### config.mk
export PLATFORM = ihp-sg13g2
export DESIGN_NAME = ro_puf_pair_counter_flat
export DESIGN_NICKNAME = d
export VERILOG_FILES = /design/src/rtl/ro_puf_pair_counter_if.sv /design/src/rtl/ro_puf_pair_counter.sv /design/src/flat_wrapper.sv
export SDC_FILE = /design/constraint.sdc
export NUM_CORES = 1
export LEC_CHECK = 0
export ABC_CLOCK_PERIOD_IN_PS = 2600
export BUFFER_PORTS_ARGS = -buffer_cell sg13g2_buf_2
export CAP_MARGIN = 25
export CORE_MARGIN = 20
export CORE_UTILIZATION = 55
export DETAILED_ROUTE_END_ITERATION = 10
export GPL_ROUTABILITY_DRIVEN = 0
export PLACE_DENSITY = 0.74
export SYNTH_ARGS = -nofsm -noshare
export SYNTH_HDL_FRONTEND = slang
export SYNTH_SLANG_ARGS = --single-unit
### constraint.sdc
create_clock -name clk -period 2.6 [get_ports clk]
set_input_delay 0.39 -clock clk [delete_from_list [all_inputs] [get_ports clk]]
set_output_delay 0.39 -clock clk [all_outputs]
set_load 0.01 [all_outputs]
### src/rtl/ro_puf_pair_counter_if.sv
// Request/result bundle between the challenge/response controller and the RO pair counter.
// The controller owns the master side; the measurement core owns the slave side.
interface ro_puf_pair_counter_if #(
    parameter int N_RO  = 8,
    parameter int SEL_W = $clog2(N_RO),
    parameter int CNT_W = 16
);
    logic             start;
    logic [SEL_W-1:0] chal_a;
    logic [SEL_W-1:0] chal_b;
    logic             busy;
    logic             done;
    logic             response;
    logic             tie;
    logic             err;
    logic [CNT_W-1:0] count_a;
    logic [CNT_W-1:0] count_b;

    modport master (
        output start, chal_a, chal_b,
        input  busy, done, response, tie, err, count_a, count_b
    );

    modport slave (
        input  start, chal_a, chal_b,
        output busy, done, response, tie, err, count_a, count_b
    );
endinterface

### src/rtl/ro_puf_pair_counter.sv
// Ring-oscillator PUF pair measurement: enables one challenge pair, lets it settle, counts
// synchronised rising edges of both oscillators over a fixed window and compares the counts.
module ro_puf_pair_counter #(
    parameter int N_RO       = 8,
    parameter int SEL_W      = $clog2(N_RO),
    parameter int CNT_W      = 16,
    parameter int SETTLE_CYC = 16,
    parameter int WINDOW     = 1024
) (
    input  logic                 clk,
    input  logic                 rst,
    input  logic [N_RO-1:0]      ro_in,
    output logic [N_RO-1:0]      ro_enable,
    ro_puf_pair_counter_if.slave bus
);
    typedef enum logic [2:0] {
        S_IDLE,
        S_SETTLE,
        S_COUNT,
        S_COMPARE,
        S_DONE
    } state_t;

    localparam int               TMR_MAX     = (SETTLE_CYC > WINDOW) ? SETTLE_CYC : WINDOW;
    localparam int               TMR_W       = $clog2(TMR_MAX + 1);
    localparam logic [TMR_W-1:0] SETTLE_LOAD = TMR_W'(SETTLE_CYC - 1);
    localparam logic [TMR_W-1:0] WINDOW_LOAD = TMR_W'(WINDOW - 1);
    localparam logic [SEL_W:0]   N_RO_LIM    = (SEL_W + 1)'(N_RO);
    localparam logic [CNT_W-1:0] CNT_MAX     = '1;

    state_t           r_state_reg;
    state_t           w_state_next;
    logic [TMR_W-1:0] r_timer_reg;
    logic [TMR_W-1:0] w_timer_next;
    logic [SEL_W-1:0] r_sel_a_reg;
    logic [SEL_W-1:0] r_sel_b_reg;
    logic [SEL_W-1:0] w_sel_a_next;
    logic [SEL_W-1:0] w_sel_b_next;
    logic             w_chal_bad;
    logic             w_bad_start;
    logic [N_RO-1:0]  w_rise;
    logic [N_RO-1:0]  w_pair_mask;
    logic [N_RO-1:0]  r_ro_enable_reg;
    logic [N_RO-1:0]  w_ro_enable_next;
    logic [CNT_W-1:0] w_cnt [2];
    logic [SEL_W-1:0] w_sel [2];

    logic             r_response_reg;
    logic             r_tie_reg;
    logic             r_err_reg;
    logic [CNT_W-1:0] r_count_a_reg;
    logic [CNT_W-1:0] r_count_b_reg;

    // Two flops resynchronise each oscillator, the third holds last sample for edge detection.
    for (genvar gi = 0; gi < N_RO; gi++) begin : g_sync
        logic [2:0] r_sync_reg;

        always_ff @(posedge clk) begin
            if (rst) begin
                r_sync_reg <= '0;
            end else begin
                r_sync_reg <= {r_sync_reg[1:0], ro_in[gi]};
            end
        end

        assign w_rise[gi]      = r_sync_reg[1] & ~r_sync_reg[2];
        assign w_pair_mask[gi] = (w_sel_a_next == SEL_W'(gi)) || (w_sel_b_next == SEL_W'(gi));
    end

    assign w_sel[0] = r_sel_a_reg;
    assign w_sel[1] = r_sel_b_reg;

    // Channel 0 counts oscillator a, channel 1 counts oscillator b.
    for (genvar gi = 0; gi < 2; gi++) begin : g_chan
        logic [CNT_W-1:0] r_cnt_reg;
        logic             w_hit;

        assign w_hit = w_rise[w_sel[gi]];

        always_ff @(posedge clk) begin
            if (rst || r_state_reg == S_SETTLE) begin
                r_cnt_reg <= '0;
            end else if (r_state_reg == S_COUNT && w_hit && r_cnt_reg != CNT_MAX) begin
                r_cnt_reg <= r_cnt_reg + CNT_W'(1);
            end
        end

        assign w_cnt[gi] = r_cnt_reg;
    end

    assign w_chal_bad = (bus.chal_a == bus.chal_b)
                     || ({1'b0, bus.chal_a} >= N_RO_LIM)
                     || ({1'b0, bus.chal_b} >= N_RO_LIM);

    always_comb begin
        w_state_next = r_state_reg;
        w_timer_next = r_timer_reg;
        w_sel_a_next = r_sel_a_reg;
        w_sel_b_next = r_sel_b_reg;
        w_bad_start  = 1'b0;
        case (r_state_reg)
            S_IDLE: begin
                if (bus.start) begin
                    w_sel_a_next = bus.chal_a;
                    w_sel_b_next = bus.chal_b;
                    if (w_chal_bad) begin
                        w_state_next = S_DONE;
                        w_bad_start  = 1'b1;
                    end else begin
                        w_state_next = S_SETTLE;
                        w_timer_next = SETTLE_LOAD;
                    end
                end
            end
            S_SETTLE: begin
                if (r_timer_reg == '0) begin
                    w_state_next = S_COUNT;
                    w_timer_next = WINDOW_LOAD;
                end else begin
                    w_timer_next = r_timer_reg - TMR_W'(1);
                end
            end
            S_COUNT: begin
                if (r_timer_reg == '0) begin
                    w_state_next = S_COMPARE;
                end else begin
                    w_timer_next = r_timer_reg - TMR_W'(1);
                end
            end
            S_COMPARE: w_state_next = S_DONE;
            S_DONE:    w_state_next = S_IDLE;
            default:   w_state_next = S_IDLE;
        endcase
    end

    // Enables are registered so the oscillators see a glitch-free gate.
    always_comb begin
        w_ro_enable_next = '0;
        if (w_state_next == S_SETTLE || w_state_next == S_COUNT) begin
            w_ro_enable_next = w_pair_mask;
        end
    end

    always_ff @(posedge clk) begin
        if (rst) begin
            r_state_reg     <= S_IDLE;
            r_timer_reg     <= '0;
            r_sel_a_reg     <= '0;
            r_sel_b_reg     <= '0;
            r_ro_enable_reg <= '0;
        end else begin
            r_state_reg     <= w_state_next;
            r_timer_reg     <= w_timer_next;
            r_sel_a_reg     <= w_sel_a_next;
            r_sel_b_reg     <= w_sel_b_next;
            r_ro_enable_reg <= w_ro_enable_next;
        end
    end

    always_ff @(posedge clk) begin
        if (rst) begin
            r_response_reg <= 1'b0;
            r_tie_reg      <= 1'b0;
            r_err_reg      <= 1'b0;
            r_count_a_reg  <= '0;
            r_count_b_reg  <= '0;
        end else if (r_state_reg == S_COMPARE) begin
            r_response_reg <= (w_cnt[0] > w_cnt[1]);
            r_tie_reg      <= (w_cnt[0] == w_cnt[1]);
            r_err_reg      <= 1'b0;
            r_count_a_reg  <= w_cnt[0];
            r_count_b_reg  <= w_cnt[1];
        end else if (w_bad_start) begin
            r_response_reg <= 1'b0;
            r_tie_reg      <= 1'b0;
            r_err_reg      <= 1'b1;
            r_count_a_reg  <= '0;
            r_count_b_reg  <= '0;
        end
    end

    assign ro_enable    = r_ro_enable_reg;
    assign bus.busy     = (r_state_reg == S_SETTLE) || (r_state_reg == S_COUNT)
                       || (r_state_reg == S_COMPARE);
    assign bus.done     = (r_state_reg == S_DONE);
    assign bus.response = r_response_reg;
    assign bus.tie      = r_tie_reg;
    assign bus.err      = r_err_reg;
    assign bus.count_a  = r_count_a_reg;
    assign bus.count_b  = r_count_b_reg;
endmodule

### src/flat_wrapper.sv
// flat-port wrapper written by rule: the top's interface ports become plain ports
module ro_puf_pair_counter_flat 
#(
    parameter int N_RO       = 8,
    parameter int SEL_W      = $clog2(N_RO),
    parameter int CNT_W      = 16,
    parameter int SETTLE_CYC = 16,
    parameter int WINDOW     = 1024
)
  (clk, rst, ro_in, ro_enable, bus_start, bus_chal_a, bus_chal_b, bus_busy, bus_done, bus_response, bus_tie, bus_err, bus_count_a, bus_count_b);
  ro_puf_pair_counter_if #(.N_RO(N_RO), .SEL_W(SEL_W), .CNT_W(CNT_W)) bus_i ();
  input  logic clk;
  input  logic rst;
  input  logic [N_RO-1:0] ro_in;
  output logic [N_RO-1:0] ro_enable;
  input wire logic [$bits(bus_i.start)-1:0] bus_start;
  input wire logic [$bits(bus_i.chal_a)-1:0] bus_chal_a;
  input wire logic [$bits(bus_i.chal_b)-1:0] bus_chal_b;
  output wire logic [$bits(bus_i.busy)-1:0] bus_busy;
  output wire logic [$bits(bus_i.done)-1:0] bus_done;
  output wire logic [$bits(bus_i.response)-1:0] bus_response;
  output wire logic [$bits(bus_i.tie)-1:0] bus_tie;
  output wire logic [$bits(bus_i.err)-1:0] bus_err;
  output wire logic [$bits(bus_i.count_a)-1:0] bus_count_a;
  output wire logic [$bits(bus_i.count_b)-1:0] bus_count_b;
  assign bus_i.start = bus_start;
  assign bus_i.chal_a = bus_chal_a;
  assign bus_i.chal_b = bus_chal_b;
  assign bus_busy = bus_i.busy;
  assign bus_done = bus_i.done;
  assign bus_response = bus_i.response;
  assign bus_tie = bus_i.tie;
  assign bus_err = bus_i.err;
  assign bus_count_a = bus_i.count_a;
  assign bus_count_b = bus_i.count_b;
  ro_puf_pair_counter #(.N_RO(N_RO), .SEL_W(SEL_W), .CNT_W(CNT_W), .SETTLE_CYC(SETTLE_CYC), .WINDOW(WINDOW)) u_core (.clk(clk), .rst(rst), .ro_in(ro_in), .ro_enable(ro_enable), .bus(bus_i));
endmodule
==> impl_metrics.ini, run 1 <==
[outcome]
status = complete, but fails checks
violations = fanout limit

[setup_path]
path_common_cell = buf_1
critPathRequiredTime_ns = 2.84
slowest_stage = nor2_1
crit_arrival_ns = 1.97
crit_path_max_fanout = 8
slowest_delay_ns = 0.28
start_kind = flip-flop
crit_chain = buf_1 > inv_1 > nor2_1 > a21oi_1 > buf_1 > buf_1 > a22oi_1 > nor2_1
crit_path_end_kind = flip-flop
path_class = reg2reg

[layout]
largest_reg_flops = 32
area_growth_pct = 23.5
layout.nets = 861
fillers = 871
drive_gt1_share_pct = 14.3
most-common-layout-cells = dfrbpq_1, tiehi, nor2_1
post-route-util_pct = 70.9
diodes = 0

[timing]
max_freq_ghz = 0.576
hold_viol = 0
whs_ns = 0.180
drv_fanout = 1
period_share_pct = 66.8
tightestPinTransition_ns = 0.389
maxSlewViolCount = 0
fin_skew_ns = 0.00744
rsz0062_at_grt = no
fin_crit_ns = 1.74
finalSetupViolCount = 0
slew_headroom_pct = 84.5
tns_ns = 0

[synth]
netlist_area_sq_um = 11000
netlist_instances = 643
synth_top_cell_by_area = dfrbpq_1
synth_xor_area_share_pct = 5.27
muxShareOfSynthArea_pct = 2.40
synth_top_area_share_pct = 52.9
avgSynthCellArea_sq_um = 17.1
ys.flop_type = dfrbpq_1
synth-simple-area-share_pct = 22.2
synth_seq_area_share_pct = 52.9
synth_compound_area_share_pct = 10.0
yosysUniqueCellTypes = 39
yosysWarningCount = 1
ys_ff_latch = 119
synth_comb_area_leader = simple AND/OR/NAND/NOR gates
synth_area_leaders = dfrbpq_1, nor2_1, xnor2_1

[clock_tree]
cts_made_buffers = 49
post_cts_resized = 0
clk_pin_slew_ns = 0.03
cts-root-buf = buf_8
cts_tree = built
clk_latency_ns = 0.36
clkSinkCount = 119
clock_path_buffers = 3
h-tree-depth = 5
post_cts.repair.setup_buffers = 0
holdBufCountCts = 0

[placed_design]
port_buffers = 61
hpwlAfterDp_um = 14100

[hold_path]
holdCritPathClass = in2reg

[global_routing]
overflow = 0
globalRoutemetal2Util_pct = 20.5
grt_use_metal4_pct = 0
grt_usage_pct = 7.86
grt_pass1_vias = 4811
grt_max_degree = 17
grt_antenna_before_repair = 0
top_usage_layer = Metal2
grt_first_pass_wirelength_um = 30700
use_metal3_pct = 12.0

[detailed_routing]
num_vias = 4778
avgRoutedWirePerCell_um = 22.4
drt-pass1-iter-count = 4
drc = 0
vias_per_cell = 5.61
drt_iter0_drc = 206
ant_nets = 0
wirelength_um = 19000

[floorplan]
ioPinCount = 62
die_h_um = 182
dieWidth_um = 182
core_sq_um = 19200
start_util_pct = 57.4
taps = 0
row_count = 36
die-area_sq_um = 33000

[pwr]
power.density_nw_per_um2 = 418
fin_total_pwr_mw = 5.69
ir_worst_vdd_mv = 7.08
power.leakage_nw = 439

[job]
cap_viol_max_count = 0
==> path summary, 6_finish.rpt <==
path | end | from | slack (ns) | cells past startpoint
max | u_core.bus.count_b[1]$_SDFFE_PP0P_ | u_core.r_state_reg[0]$_SDFF_PP0_ | 0.86 | 8
min | u_core.g_sync[6].r_sync_reg[0]$_SDFF_PP0_ | ro_in[6] | 0.18 | 2
max reg2reg | u_core.bus.count_b[1]$_SDFFE_PP0P_ | u_core.r_state_reg[0]$_SDFF_PP0_ | 0.86 | 8
min reg2reg | u_core.g_sync[2].r_sync_reg[1]$_SDFF_PP0_ | u_core.g_sync[2].r_sync_reg[0]$_SDFF_PP0_ | 0.26 | 1
==> cell type report <==
type | instances | area (sq um) | area share [%]
flip-flops and latches | 119 | 5830 | 42.8
multi-input cells | 429 | 4390 | 32.3
clock buffers | 49 | 1500 | 11.0
tie cells | 119 | 864 | 6.34
repair buffers | 99 | 829 | 6.09
inverters | 27 | 147 | 1.08
clock inverters | 9 | 49.0 | 0.360
==> where the power goes <==
group,switching [mW],internal [mW]
sequential,0.0460,2.60
clock,0.716,1.83
combinational,0.286,0.207
==> worst max-delay path: cells and delay by family (launching register included) <==
kind / cells / cell delay [ns]
buf+inv: 4 / 0.61
compound gates: 2 / 0.41
simple gates: 2 / 0.34
flops: 1 / 0.23
==> cells by family (layout without fill, tap and decap cells) <==
logic type / count (synthesis) / count (layout)
buffers and inverters: 94 / 184
DFF: 119 / 119
and+or+nand+nor: 274 / 274
muxes: 10 / 10
xor gates and xnor gates: 40 / 40
AOI/OAI and AO/OA: 105 / 105
other: 1 / 119
==> synth_stat cells, types with 2 or more instances <==
master	count
a21o_1	6
a21oi_1	23
a221oi_1	8
a22oi_1	43
and2_1	21
and3_1	2
and4_1	6
buf_1	31
buf_2	27
buf_4	4
buf_8	5
dfrbpq_1	119
inv_1	27
mux2_1	4
mux2_2	2
mux4_1	4
nand2_1	19
nand2b_1	16
nand3_1	5
nand3b_1	2
nand4_1	10
nor2_1	93
nor2b_1	46
nor3_1	30
nor3_2	3
nor4_1	12
nor4_2	2
o21ai_1	23
or3_1	2
xnor2_1	33
xor2_1	7
==> stage by stage <==
stage	cells	setup slack, ns	instance area (sq um)
2_1_floorplan	761	1.31	11900
6_report	851	0.863	13600
3_3_place_gp	793	0.836	12100
3_5_place_dp	793	0.757	12100
5_1_grt	851	0.723	13600
4_1_cts	851	0.840	13600
==> routing by layer <==
metal	vias up	routed length [um]
Metal1	2553	-
Metal5	-	0
Metal2	2118	10600
Metal4	0	423
Metal3	107	7990
Power figures use the tool's default switching activity.
==> inputs of run 2 (changes only) <==
--- a/config.mk
+++ b/config.mk
@@ -5,14 +5,15 @@
 export SDC_FILE = /design/constraint.sdc
 export NUM_CORES = 1
 export LEC_CHECK = 0
-export ABC_CLOCK_PERIOD_IN_PS = 2600
+export ABC_AREA = 1
+export ABC_CLOCK_PERIOD_IN_PS = 1500
 export BUFFER_PORTS_ARGS = -buffer_cell sg13g2_buf_2
 export CAP_MARGIN = 25
 export CORE_MARGIN = 20
-export CORE_UTILIZATION = 55
+export CORE_UTILIZATION = 53
 export DETAILED_ROUTE_END_ITERATION = 10
 export GPL_ROUTABILITY_DRIVEN = 0
-export PLACE_DENSITY = 0.74
+export PLACE_DENSITY = 0.75
 export SYNTH_ARGS = -nofsm -noshare
 export SYNTH_HDL_FRONTEND = slang
 export SYNTH_SLANG_ARGS = --single-unit
==> constraint.sdc (replaced) <==
create_clock -name clk -period 1.5 [get_ports clk]
set_input_delay 0.225 -clock clk [delete_from_list [all_inputs] [get_ports clk]]
set_output_delay 0.225 -clock clk [all_outputs]
set_load 0.01 [all_outputs]
==> run 2 against run 1 <==
- wire length grew 13%
- count of clock-buffer cells in the layout stayed put
- synthesized cell count rose by 10%
- combinational power grew to 2.5 times the previous value
- critical path type unchanged
- highest routed layer is now Metal5
- sequential power up 75%
- critical endpoint is now u_core.g_chan[0].r_cnt_reg[2]$_SDFFE_PP0P_
- largest cell class unchanged
- first-iteration DRC count up 78%
- final area up 5.8%
- power grew 82%
- fmax is 18% higher
- the flow still finishes with violations (fanout limit)
- global-route usage rose by 0.66 points
- register-to-register slack worse by 0.83 ns
- die area up 1.5%
==> impl_metrics.ini, run 2 <==
[clock_tree]
clock_path_buffers = 3
clk_pin_slew_ns = 0.02
cts-root-buf = buf_8
cts_tree = built
h-tree-depth = 5
clk_latency_ns = 0.36
clkSinkCount = 119
cts_made_buffers = 49

[timing]
maxSlewViolCount = 0
rsz0062_at_grt = yes
fin_ws_ns = 0.0297
period_share_pct = 98.0
tightestPinTransition_ns = 0.320
slew_headroom_pct = 87.3
max_freq_ghz = 0.680
finalSetupViolCount = 0
hold_viol = 0
drv_fanout = 1
whs_ns = 0.0289
fin_skew_ns = 0.00630
fin_crit_ns = 1.47

[synth]
avgSynthCellArea_sq_um = 15.3
yosysWarningCount = 1
netlist_instances = 709
ys.flop_type = dfrbpq_1
yosysUniqueCellTypes = 28
synth_area_leaders = dfrbpq_1, nand2_1, nor2_1
netlist_area_sq_um = 10800
synth_top_cell_by_area = dfrbpq_1
synth_seq_area_share_pct = 53.9
synth_common_cells = dfrbpq_1, nand2_1, nor2_1
ys_ff_latch = 119
synth_top_area_share_pct = 53.9
synth_most_common_cell = dfrbpq_1

[global_routing]
grt_pass1_vias = 5286
grt_max_degree = 17
grt_usage_pct = 8.52
overflow = 0
grt_antenna_before_repair = 0
grt_first_pass_wirelength_um = 33300

[detailed_routing]
drt_iter0_drc = 367
drc = 0
vias_per_cell = 5.44
avgRoutedWirePerCell_um = 21.3
wirelength_um = 21500
num_vias = 5482
drt-pass1-iter-count = 4
ant_nets = 0

[setup_path]
crit_path_end_kind = flip-flop
path_class = reg2reg
r2r_cells = 11
cp_top_family = simple AND/OR/NAND/NOR gates
crit_arrival_ns = 1.70
critPathRequiredTime_ns = 1.73
slowest_stage = dfrbpq_1
start_kind = flip-flop
cp.depth = 11
cp_num_buf_inv = 4
slowest_delay_ns = 0.19
crit_chain = nand2_2 > nor3_2 > nand4_1 > buf_1 > nor3_2 > nand4_1 > buf_4 > buf_4 > buf_1 > nand3_1 > a21oi_1
crit_path_max_fanout = 8

[outcome]
status = complete, but fails checks
violations = fanout limit

[layout]
fillers = 880
mostFrequentLayoutCell = tiehi
post-route-util_pct = 72.2
largest_reg_flops = 32
diodes = 0
layout.nets = 1018
drive_gt1_share_pct = 16.4
most-common-layout-cells = tiehi, dfrbpq_1, nor2_1
multiInputGateArea_sq_um = 4350
area_growth_pct = 33.1
regArea_sq_um = 5840

[placed_design]
port_buffers = 61
hpwlAfterDp_um = 15700
place_ws_ns = -0.0621

[floorplan]
taps = 0
die_h_um = 183
row_count = 37
dieWidth_um = 183
ioPinCount = 62
start_util_pct = 54.3
die-area_sq_um = 33500
core_sq_um = 19900

[pwr]
power.density_nw_per_um2 = 717
ir_worst_vdd_mv = 17.0
power.leakage_nw = 449

[job]
cap_viol_max_count = 0

[hold_path]
holdCritPathClass = in2reg
holdPathStages = 2
-- run 2: cell families after synthesis --
logic type | count (synthesis) | share of synthesized area [%]
and+or+nand+nor | 360 | 27.3
DFF | 119 | 53.9
buffers and inverters | 109 | 6.47
AOI/OAI and AO/OA | 102 | 9.83
xor gates and xnor gates | 18 | 2.41
other | 1 | 0.0671
-- run 2: what timing repair did --
action | 4_1_cts | 5_1_grt
pin swaps | 1 | 17
endpoints found under the setup margin | 14 | 46
gates cloned | 0 | 0
setup buffers | 1 | 20
hold endpoints to repair | 3 | 5
gates resized for setup | 2 | 31
hold buffers | 3 | 5
-- run 2: cell type report --
class                      instances  area share [%]
clock buffer                      49            10.4
clock inverter                     9           0.340
inverter                          75            2.90
multi-input combinational        480            30.2
sequential                       119            40.5
tie                              119            6.00
timing repair buffer             157            9.57
-- run 2: report_power, final --
| part | switching [mW] | internal [mW] |
|---|---|---|
| registers | 0.0852 | 4.57 |
| clock network | 1.25 | 3.17 |
| logic | 0.753 | 0.498 |
-- run 2: worst paths after layout --
path / startpoint / endpoint / slack (ns)
max: u_core.g_chan[0].r_cnt_reg[0]$_SDFFE_PP0P_ / u_core.g_chan[0].r_cnt_reg[2]$_SDFFE_PP0P_ / 0.03
min reg2reg: u_core.g_sync[1].r_sync_reg[0]$_SDFF_PP0_ / u_core.g_sync[1].r_sync_reg[1]$_SDFF_PP0_ / 0.26
max reg2reg: u_core.g_chan[0].r_cnt_reg[0]$_SDFFE_PP0P_ / u_core.g_chan[0].r_cnt_reg[2]$_SDFFE_PP0P_ / 0.03
min: rst / u_core.r_timer_reg[2]$_SDFFE_PP0P_ / 0.03
-- run 2: routing by layer --
layer	GRT usage (%)	wire length, um
Metal5	0	3
Metal4	0	1020
Metal3	12.5	8740
Metal2	22.8	11700
-- run 2: stage by stage --
stage	power [mW]	setup TNS (ns)	cell area (sq um)	instances
finish	10.3	0	14400	1008
detailed placement	5.81	-0.393	12500	921
global route	10.7	-0.536	14400	1008
CTS	10.2	0	14100	983
floorplan	5.50	0	11700	827
global placement	5.75	0	12500	921
==> inputs of run 3 (changes only) <==
--- a/config.mk
+++ b/config.mk
@@ -5,7 +5,6 @@
 export SDC_FILE = /design/constraint.sdc
 export NUM_CORES = 1
 export LEC_CHECK = 0
-export ABC_AREA = 1
 export ABC_CLOCK_PERIOD_IN_PS = 1500
 export BUFFER_PORTS_ARGS = -buffer_cell sg13g2_buf_2
 export CAP_MARGIN = 25
==> run 3 against run 2 <==
- the flow still finishes with violations (fanout limit)
- clock skew up 0.017 ns
- die area grew 1.5%
- critical path depth shrank 4
- combinational power decreased by 24%
- global-route usage shrank 0.40 points
==> impl_metrics.ini, run 3 (synthesis results as in run 1) <==
[pwr]
ir_worst_vdd_mv = 19.1
power.leakage_nw = 475
power.density_nw_per_um2 = 710

[setup_path]
endpoint = u_core.r_timer_reg[3]$_SDFFE_PP0P_
start_kind = flip-flop
path_class = reg2reg
r2r_cells = 7
critPathRequiredTime_ns = 1.74
reg2reg_slack_ns = 0.1
crit-reg2reg-launch = u_core.r_state_reg[0]$_SDFF_PP0_
r2r_end = u_core.r_timer_reg[3]$_SDFFE_PP0P_
crit_path_end_kind = flip-flop
crit_path_max_fanout = 8
critPathLaunch = u_core.r_state_reg[0]$_SDFF_PP0_
crit_arrival_ns = 1.64

[clock_tree]
clock_path_buffers = 3
clk_latency_ns = 0.37
h-tree-depth = 5
cts_made_buffers = 49
clkSinkCount = 119
cts-root-buf = buf_8
clk_pin_slew_ns = 0.02
cts_tree = built

[global_routing]
grt_usage_pct = 8.12
overflow = 0
grt_first_pass_wirelength_um = 32100
grt_antenna_before_repair = 0
grt_pass1_vias = 4981
grt_max_degree = 17

[layout]
layout.nets = 904
drive_gt1_share_pct = 15.2
largest_reg_flops = 32
area_growth_pct = 27.5
post-route-util_pct = 69.8
diodes = 0
most-common-layout-cells = dfrbpq_1, tiehi, nor2_1

[floorplan]
core_sq_um = 20100
taps = 0
die-area_sq_um = 33900
start_util_pct = 54.7
die_h_um = 184
ioPinCount = 62
dieWidth_um = 184
row_count = 37

[timing]
period_share_pct = 93.4
fin_skew_ns = 0.0238
max_freq_ghz = 0.714
hold_viol = 0
finalSetupViolCount = 0
fin_crit_ns = 1.40
drv_fanout = 1
slew_headroom_pct = 88.7
tightestPinTransition_ns = 0.283
whs_ns = 0.0227
maxSlewViolCount = 0

[detailed_routing]
drt-pass1-iter-count = 4
ant_nets = 0
drt_iter0_drc = 259
drc = 0
avgRoutedWirePerCell_um = 22.6
num_vias = 4936
wirelength_um = 20200
vias_per_cell = 5.52

[outcome]
status = complete, but fails checks
violations = fanout limit

[hold_path]
holdCritPathClass = in2reg

[placed_design]
hpwlAfterDp_um = 14700
port_buffers = 61

[job]
cap_viol_max_count = 0
-- run 3: cell count changes in the layout (fill, tap and decap cells not counted), sizes merged, moves of 18 or more --
cell   delta
nand2    -88
nand3    -61
and2     +18
inv      -48
xnor2    +18
-- run 3: worst min path at each step --
stage | startpoint | depth (start not counted) | slack [ns] | end
after global placement | u_core.g_sync[0].r_sync_reg[0]$_SDFF_PP0_ | 1 | 0.25 | u_core.g_sync[0].r_sync_reg[1]$_SDFF_PP0_
after detailed placement | u_core.g_sync[2].r_sync_reg[0]$_SDFF_PP0_ | 1 | 0.25 | u_core.g_sync[2].r_sync_reg[1]$_SDFF_PP0_
after global routing | ro_in[3] | 2 | 0.007 | u_core.g_sync[3].r_sync_reg[0]$_SDFF_PP0_
after floorplan | u_core.g_sync[0].r_sync_reg[0]$_SDFF_PP0_ | 1 | 0.25 | u_core.g_sync[0].r_sync_reg[1]$_SDFF_PP0_
final | ro_in[3] | 2 | 0.02 | u_core.g_sync[3].r_sync_reg[0]$_SDFF_PP0_
after CTS | ro_in[1] | 2 | 0.001 | u_core.g_sync[1].r_sync_reg[0]$_SDFF_PP0_
-- run 3: per-stage QoR --
step	worst slack (ns)	cells	setup TNS, ns	power (mW)	cell area (sq um)
2_1_floorplan	0.235	761	0	5.33	11900
3_3_place_gp	0.103	822	0	5.48	12300
3_5_place_dp	0.0785	822	0	5.51	12300
4_1_cts	0.0460	881	0	9.97	13900
5_1_grt	-0.0133	894	-0.0200	10.3	14100
6_report	0.0995	894	0	9.98	14100
-- run 3: worst max-delay path: stages, from the launching register on --
cell      delay (ns)
dfrbpq_1        0.26
buf_1           0.13
nand2b_1        0.14
a21o_2          0.22
a21o_2          0.19
buf_1           0.11
or3_1           0.15
a21oi_1         0.07
-- run 3: where the power goes --
group	switching, mW	internal [mW]	total, mW
clock network	1.26	3.17	4.43
registers	0.0809	4.51	4.59
logic	0.544	0.410	0.954
-- run 3: cell type report --
cell class                 instances  area, sq um
multi-input combinational        429         4430
clock inverter                     9         49.0
clock buffer                      49         1500
inverter                          27          147
timing repair buffer             142         1230
tie                              119          864
sequential                       119         5830
fill                             917         6090
-- run 3: what timing repair did --
item | CTS | global route
resized for setup | 0 | 6
setup endpoints to repair | 0 | 29
setup buffers | 0 | 8
hold buffers | 1 | 5
endpoints found under the hold margin | 1 | 5
-- run 3: per-layer routing --
| metal | global-route usage, % | vias up | routed length [um] |
|---|---|---|---|
| Metal1 | - | 2652 | - |
| Metal2 | 20.5 | 2142 | 10600 |
| Metal3 | 12.5 | 142 | 8640 |
| Metal4 | 0.494 | 0 | 948 |
| Metal5 | 0 | - | 0 |
